$ cat src/rtl/piso_shift_ctrl.sv
// Parallel-in/serial-out shifter with load handshake, bit counter and done pulse.
// Define PISO_PARITY_EN to append an even-parity trailer bit after each frame.
module piso_shift_ctrl #(
  parameter int WIDTH     = 8,
  parameter bit MSB_FIRST = 1'b1
) (
  input  logic             clk,
  input  logic             rst_n,
  input  logic [WIDTH-1:0] in,
  input  logic             load_valid,
  output logic             load_ready,
  input  logic             clk_inh,
  input  logic             ser_in,
  output logic             qh,
  output logic             qh_inv,
  output logic             busy,
  output logic             done
);

  localparam int CW = $clog2(WIDTH + 1);

`ifdef PISO_PARITY_EN
  typedef enum logic [1:0] {
    ST_IDLE  = 2'd0,
    ST_SHIFT = 2'd1,
    ST_PAR   = 2'd2
  } state_t;
`else
  typedef enum logic [1:0] {
    ST_IDLE  = 2'd0,
    ST_SHIFT = 2'd1
  } state_t;
`endif

  state_t           state_q, state_d;
  logic [WIDTH-1:0] regs_q, regs_d;
  logic [CW-1:0]    count_q, count_d;
  logic             done_q, done_d;
  logic [WIDTH-1:0] shifted;
  logic             head;

  // One-step shift of the word with ser_in entering the vacated end.
  generate
    for (genvar gi = 0; gi < WIDTH; gi++) begin : g_shift
      if (MSB_FIRST) begin : g_msb
        if (gi == 0) begin : g_end
          assign shifted[gi] = ser_in;
        end else begin : g_mid
          assign shifted[gi] = regs_q[gi-1];
        end
      end else begin : g_lsb
        if (gi == WIDTH - 1) begin : g_end
          assign shifted[gi] = ser_in;
        end else begin : g_mid
          assign shifted[gi] = regs_q[gi+1];
        end
      end
    end
  endgenerate

  assign head = MSB_FIRST ? regs_q[WIDTH-1] : regs_q[0];

`ifdef PISO_PARITY_EN
  logic par_q, par_d;

  always_ff @(posedge clk or negedge rst_n) begin
    if (!rst_n) begin
      par_q <= 1'b0;
    end else begin
      par_q <= par_d;
    end
  end

  always_comb begin
    par_d = par_q;
    if (state_q == ST_IDLE && load_valid) begin
      par_d = ^in;
    end
  end

  assign qh = (state_q == ST_PAR) ? par_q : head;
`else
  assign qh = head;
`endif

  always_ff @(posedge clk or negedge rst_n) begin
    if (!rst_n) begin
      state_q <= ST_IDLE;
      regs_q  <= '0;
      count_q <= '0;
      done_q  <= 1'b0;
    end else begin
      state_q <= state_d;
      regs_q  <= regs_d;
      count_q <= count_d;
      done_q  <= done_d;
    end
  end

  always_comb begin
    state_d = state_q;
    regs_d  = regs_q;
    count_d = count_q;
    done_d  = 1'b0;
    case (state_q)
      ST_IDLE: begin
        if (load_valid) begin
          regs_d  = in;
          count_d = CW'(WIDTH);
          state_d = ST_SHIFT;
        end
      end
      ST_SHIFT: begin
        if (!clk_inh) begin
          regs_d = shifted;
          if (count_q != '0) begin
            count_d = count_q - CW'(1);
          end
          // Last data bit leaves on this advance.
          if (count_q <= CW'(1)) begin
`ifdef PISO_PARITY_EN
            state_d = ST_PAR;
`else
            state_d = ST_IDLE;
            done_d  = 1'b1;
`endif
          end
        end
      end
`ifdef PISO_PARITY_EN
      ST_PAR: begin
        if (!clk_inh) begin
          state_d = ST_IDLE;
          done_d  = 1'b1;
        end
      end
`endif
      default: begin
        state_d = ST_IDLE;
      end
    endcase
  end

  assign qh_inv     = ~qh;
  assign load_ready = (state_q == ST_IDLE);
  assign busy       = (state_q != ST_IDLE);
  assign done       = done_q;

endmodule
$ cat config.mk
export PLATFORM = ihp-sg13g2
export DESIGN_NAME = piso_shift_ctrl
export DESIGN_NICKNAME = d
export VERILOG_FILES = /design/src/rtl/piso_shift_ctrl.sv
export SDC_FILE = /design/constraint.sdc
export NUM_CORES = 1
export LEC_CHECK = 0
export ABC_AREA = 0
export BUFFER_PORTS_ARGS = -buffer_cell sg13g2_buf_4
export CAP_MARGIN = 20
export CORE_AREA = 18 18 81 84
export CTS_BUF_LIST = sg13g2_buf_16
export DETAILED_ROUTE_END_ITERATION = 7
export DIE_AREA = 0 0 99 102
export MAX_ROUTING_LAYER = Metal4
export PLACE_DENSITY_LB_ADDON = 0.25
export SLEW_MARGIN = 20
export SYNTH_ARGS = -nofsm -noshare
export SYNTH_HDL_FRONTEND = slang
export SYNTH_SLANG_ARGS = --single-unit
$ cat constraint.sdc
create_clock -name clk -period 0.81 [get_ports clk]
set_input_delay 0.1215 -clock clk [delete_from_list [all_inputs] [get_ports clk]]
set_output_delay 0.1215 -clock clk [all_outputs]
set_load 0.02 [all_outputs]
==> qor.yml, run 1 <==
layout:
  multi_input_area_sq_um: 552
  final_core_util: 0.428
  drive_gt1_frac: 0.333
  fin_area_sq_um: 1710
  areaGrowthSynthToFinish_pct: 36.4
  nets: 98
  diodes: 0
  fill_cells: 240
  regArea_sq_um: 688
power:
  power_density_nw_per_um2: 2010
  power.leakage_nw: 158
  vdd_drop_max_mv: 6.36
sta:
  hold_viol_final: 0
  grt_setup_unrepaired: "no"
  finalCriticalPeriod_ns: 0.765
  timing.hold.ws_ns: 0.219
  clock_skew_ns: 0.00101
  final_max_slew_viol_count: 0
  finalSetupViolCount: 0
  fin_crit_sh: 0.945
  max_slew_margin: 0.936
  drv_fanout: 0
  max_slew.worst_pin.slew_ns: 0.160
  fmax_ghz: 1.31
floorplan:
  die_w_microns: 99
  rows: 17
  tapCellCount: 0
  start_util: 0.314
  core_area_sq_um: 4010
  die_y_microns: 102
  die_area_sq_um: 10100
  num_io_pins: 18
route:
  drc_errors: 0
  wirelength_mm: 2.09
  vias: 493
  vias_per_cell: 5.87
  first_pass_iters: 4
  metal3_length_microns: 950
  dr_wl_metal4_microns: 0
  ant_nets: 0
  drt_iter0_drc: 9
  wl_metal2_mm: 1.14
  post_drt_wl_per_cell_microns: 24.9
cts:
  clockBufferDepth: 2
  numCtsBuffers: 3
  clkTransAtPathRegs_ns: 0.02
  cts_root_buf: "buf_16"
  cts_htree_levels: 1
  cts_tree: "built"
  clock_latency_ns: 0.12
  cts_sinks: 14
critical_path:
  worst_ep_required_time_ns: 0.81
  cp_max_fo: 8
  cp-start-kind: "flop"
  end_kind: "flop"
  critical_path_class: "flop to flop"
  cp.arrival_ns: 0.77
global_routing:
  grt_pass1_wl_mm: 3.28
  grt_pass1_vias: 542
  gr-total-overflow: 0
  gr-usage-all-layers: 0.0415
  grt_antenna_before_repair: 0
  grt_max_degree: 9
yosys:
  synth_warnings: 1
  ys_top_cells_by_area: "dfrbpq_1 55%, mux2_1 25%, o21ai_1 2.9%"
  netlist_instances: 59
  syn_area_sq_um: 1260
  synth_ff_type: "dfrbpq_1"
  syn_avg_cell_area_sq_um: 21.3
  synth_top_area_cell: "dfrbpq_1"
  seq_area_frac_synth: 0.545
  synth_top_area_share: 0.545
  yosysUniqueCellTypes: 17
  synth_fp_nets: 72
  synth_seq_cells: 14
place:
  hpwl_mm: 1.59
  postPlaceCellArea_sq_um: 1540
  port_buffers: 17
  place_congestion: 0.580
job:
  maxCapViolations: 0
min_path:
  hp-class: "primary input to async pin"
status:
  status: "finished, final reports clean"
Yosys cell counts, types with 2 or more instances:
cell type	instances
dfrbpq_1	14
inv_1	3
mux2_1	17
nand2_1	2
nand2b_1	2
nand2b_2	2
nand3_1	2
nor2_1	3
nor3_1	2
nor4_1	2
o21ai_1	4
critical path: stages (launching register included):
cell      delay, ns
dfrbpq_2       0.22
nand2b_2       0.13
nand2_2        0.05
buf_8          0.09
mux2_1         0.16
state kept, by name, summed over array words and instances (netlist names):
register	cells
count_q	4
regs_q	8
done	1
state_q	1
per-layer routing:
metal,GRT usage,part of all wire,vias to the layer above
Metal2,0.0705,0.55,222
Metal5,-,0,-
Metal1,-,-,271
Metal4,0,0,0
Metal3,0.0513,0.45,0
kinds of logic after synthesis:
logic type      share of synthesized area
compound gates                     0.0289
mux                                 0.245
flops                               0.545
simple gates                        0.156
buf+inv                            0.0245
final cells by class:
class,instances,share of cell area
flip-flops and latches,14,0.401
multi-input cells,41,0.322
repair buffers,22,0.185
clock buffers,3,0.0794
inverters,3,0.00952
clock inverters,1,0.00317
worst paths after layout:
| kind | startpoint | to | slack [ns] | cells past startpoint |
|---|---|---|---|---|
| min in group clk | load_valid | count_q[3] | 0.22 | 3 |
| min reg2reg | regs_q[0] | regs_q[0] | 0.32 | 1 |
| max | state_q[0] | regs_q[5] | 0.04 | 4 |
| min | rst_n | count_q[0] | 0.22 | 1 |
| max reg2reg | state_q[0] | regs_q[5] | 0.04 | 4 |
| max in group asynchronous | rst_n | regs_q[7] | 0.41 | 2 |
cell usage in the layout, fill, tap and decap left out, types with 2 or more instances in the layout:
| cell type | netlist | final |
|---|---|---|
| dfrbpq_1 | 14 | 13 |
| nor2_1 | 3 | 3 |
| nand2b_1 | 2 | 2 |
| buf_16 | 0 | 3 |
| mux2_1 | 17 | 17 |
| nand2_1 | 2 | 2 |
| buf_8 | 0 | 2 |
| o21ai_1 | 4 | 4 |
| buf_1 | 0 | 2 |
| nor3_1 | 2 | 2 |
| nand3_1 | 2 | 2 |
| inv_1 | 3 | 4 |
| nand2b_2 | 2 | 2 |
| buf_4 | 1 | 17 |
per-stage QoR:
| step | TNS, ns | total power, mW | cells | setup slack (ns) |
|---|---|---|---|---|
| finish | 0 | 3.44 | 84 | 0.0448 |
| detailed placement | -0.00175 | 2.67 | 79 | -0.00175 |
| global route | 0 | 3.62 | 84 | 0.00903 |
| global placement | 0 | 2.66 | 79 | 0.0249 |
| CTS | 0 | 3.46 | 84 | 0.0437 |
| floorplan | 0 | 2.34 | 59 | 0.0581 |
repair_timing:
item,4_1_cts,5_1_grt
setup endpoints to repair,6,2
hold buffers,0,0
gates resized for setup,0,1
setup buffers,1,0
report_power, final:
group	total, mW	switching, mW	internal, mW
combinational	1.12	0.401	0.721
sequential	1.60	0.186	1.41
clock	0.723	0.180	0.543
No activity file was read; power rests on OpenSTA's default activity.
==> run 2, diff against run 1 <==
- CELL_PAD_IN_SITES_DETAIL_PLACEMENT: default -> 0
- CELL_PAD_IN_SITES_GLOBAL_PLACEMENT: default -> 1
- CORE_AREA: 18 18 81 84 -> 35 35 98 101
- DIE_AREA: 0 0 99 102 -> 0 0 133 136
==> qor.yml, run 2 (synthesized netlist as in run 1, its figures left out) <==
status:
  status: "finished, final reports clean"  # unchanged
critical_path:
  critical_path_class: "flop to flop"  # unchanged
  end_kind: "flop"  # unchanged
  cp_max_fo: 8  # unchanged
  worst_ep_required_time_ns: 0.81  # about the same
  cp.arrival_ns: 0.77  # about the same
  cp-start-kind: "flop"  # unchanged
power:
  power_density_nw_per_um2: 2000  # was 2010 nW/um^2
  internal_power_mw: 2.69  # was 2.68 mW
  power_mw: 3.44  # about the same
  pwr-share-comb: 0.326  # about the same
  power.switching_mw: 0.755  # was 0.767 mW
  power.leakage_nw: 145  # was 158 nW
  seq_power_share: 0.463  # was 0.464
  pwr-share-clk: 0.212  # was 0.210
  switching_share: 0.219  # was 0.223
  vdd_drop_max_mv: 11.1  # was 6.36 mV
floorplan:
  die_area_sq_um: 18100  # was 10,100 sq um
  rows: 16  # was 17
  core_area_sq_um: 3800  # was 4010 sq um
  die_w_microns: 133  # was 99 microns
  tapCellCount: 0  # unchanged
  num_io_pins: 18  # unchanged
  start_util: 0.331  # was 0.314
  die_y_microns: 136  # was 102 microns
route:
  drt_iter0_drc: 17  # was 9
  drc_errors: 0  # unchanged
  ant_nets: 0  # unchanged
  wirelength_mm: 2.32  # was 2.09 mm
  vias: 500  # was 493
  first_pass_iters: 4  # unchanged
  post_drt_wl_per_cell_microns: 27.0  # was 24.9 microns
  vias_per_cell: 5.81  # was 5.87
min_path:
  hp-class: "primary input to async pin"  # unchanged
sta:
  fmax_ghz: 1.30  # was 1.31 GHz
  clock_skew_ns: 0.000527  # was 0.00101 ns
  timing.hold.ws_ns: 0.214  # was 0.219 ns
  fin_crit_sh: 0.949  # was 0.945
  max_slew_margin: 0.923  # was 0.936
  drv_fanout: 0  # unchanged
  finalWorstSetupSlack_ns: 0.0414  # was 0.0448 ns
  max_slew.worst_pin.slew_ns: 0.194  # was 0.160 ns
  finalCriticalPeriod_ns: 0.769  # was 0.765 ns
  hold_viol_final: 0  # unchanged
  finalSetupViolCount: 0  # unchanged
  grt_setup_unrepaired: "no"  # unchanged
  final_max_slew_viol_count: 0  # unchanged
  finalSetupTns_ns: 0  # unchanged
job:
  maxCapViolations: 0  # unchanged
global_routing:
  grt_pass1_vias: 580  # was 542
  grt_max_degree: 9  # unchanged
  gr-usage-all-layers: 0.0265  # was 0.0415
  grt_pass1_wl_mm: 3.75  # was 3.28 mm
  grt_antenna_before_repair: 0  # unchanged
  gr-total-overflow: 0  # unchanged
layout:
  fin_area_sq_um: 1720  # was 1710 sq um
  final_core_util: 0.452  # was 0.428
  final_cell_mix: "17 x mux2_1, 17 x buf_4, 13 x dfrbpq_1, 4 x o21ai_1, 4 x inv_1"  # unchanged
  final_cells: 86  # was 84
  largest_reg_flops: 8  # unchanged
  largest_register: "regs_q"  # unchanged
  nets: 100  # was 98
  reg_top3: "regs_q (8), count_q (4)"  # unchanged
  drive_gt1_frac: 0.326  # was 0.333
  areaGrowthSynthToFinish_pct: 36.8  # was 36.4%
  diodes: 0  # unchanged
cts:
  cts_sinks: 14  # unchanged
  ctsHoldBuffers: 0  # unchanged
  cts_root_buf: "buf_16"  # unchanged
  clkTransAtPathRegs_ns: 0.02  # about the same
  clockBufferDepth: 2  # unchanged
  numCtsBuffers: 3  # unchanged
  cts_tree: "built"  # unchanged
  cts_htree_levels: 1  # unchanged
  clock_latency_ns: 0.12  # about the same
place:
  dp_cells: 78  # was 79
  hpwl_mm: 1.89  # was 1.59 mm
  post-place-ws_ns: 0.0121  # was -0.00175 ns
  port_buffers: 17  # unchanged
  postPlaceCellArea_sq_um: 1530  # was 1540 sq um
  place_congestion: 0.588  # was 0.580
## run 2: cell types whose count changed in the layout (fill, tap and decap cells not counted)
cell,before,now
nor4_1,1,2
nor4_2,1,0
buf_1,2,3
buf_2,1,2
## run 2: power groups by stage
stage | sequential [mW] | combinational, mW | clock, mW
2_1_floorplan | 1.58 | 0.752 | 0
3_3_place_gp | 1.60 | 1.07 | 0
3_5_place_dp | 1.60 | 1.07 | 0
4_1_cts | 1.60 | 1.11 | 0.744
5_1_grt | 1.63 | 1.23 | 0.772
6_report | 1.59 | 1.12 | 0.729
## run 2: worst paths after layout
kind	from	endpoint	slack, ns	cells past startpoint
setup / recovery	state_q[0]	regs_q[2]	0.04	4
hold / removal	rst_n	regs_q[3]	0.21	1
setup reg to reg	state_q[0]	regs_q[2]	0.04	4
hold reg to reg	regs_q[4]	regs_q[4]	0.31	1
max in group asynchronous	rst_n	count_q[3]	0.42	2
min in group clk	load_valid	count_q[3]	0.23	3
## run 2: metal layers
metal | routed length, microns | track usage
Metal3 | 1180 | 0.0354
Metal2 | 1110 | 0.0416
Metal4 | 25 | 0
Metal5 | 0 | -
## run 2: what timing repair did
item	4_1_cts	5_1_grt
endpoints found under the hold margin	0	0
gates resized for setup	0	1
endpoints found under the setup margin	1	5
cloned	0	0
setup buffers	2	2
## run 2: cell type report
type / instances / area (sq um)
clock inverters: 1 / 5.44
fillers: 228 / 2080
inverters: 3 / 16.3
clock buffers: 3 / 136
flip-flops and latches: 14 / 688
repair buffers: 24 / 334
multi-input cells: 41 / 541
## run 2: worst max-delay path: stages, from the launching register on
cell and delay, ns:
dfrbpq_2 0.22, nand2b_2 0.13, nand2_2 0.05, buf_2 0.10, mux2_1 0.16
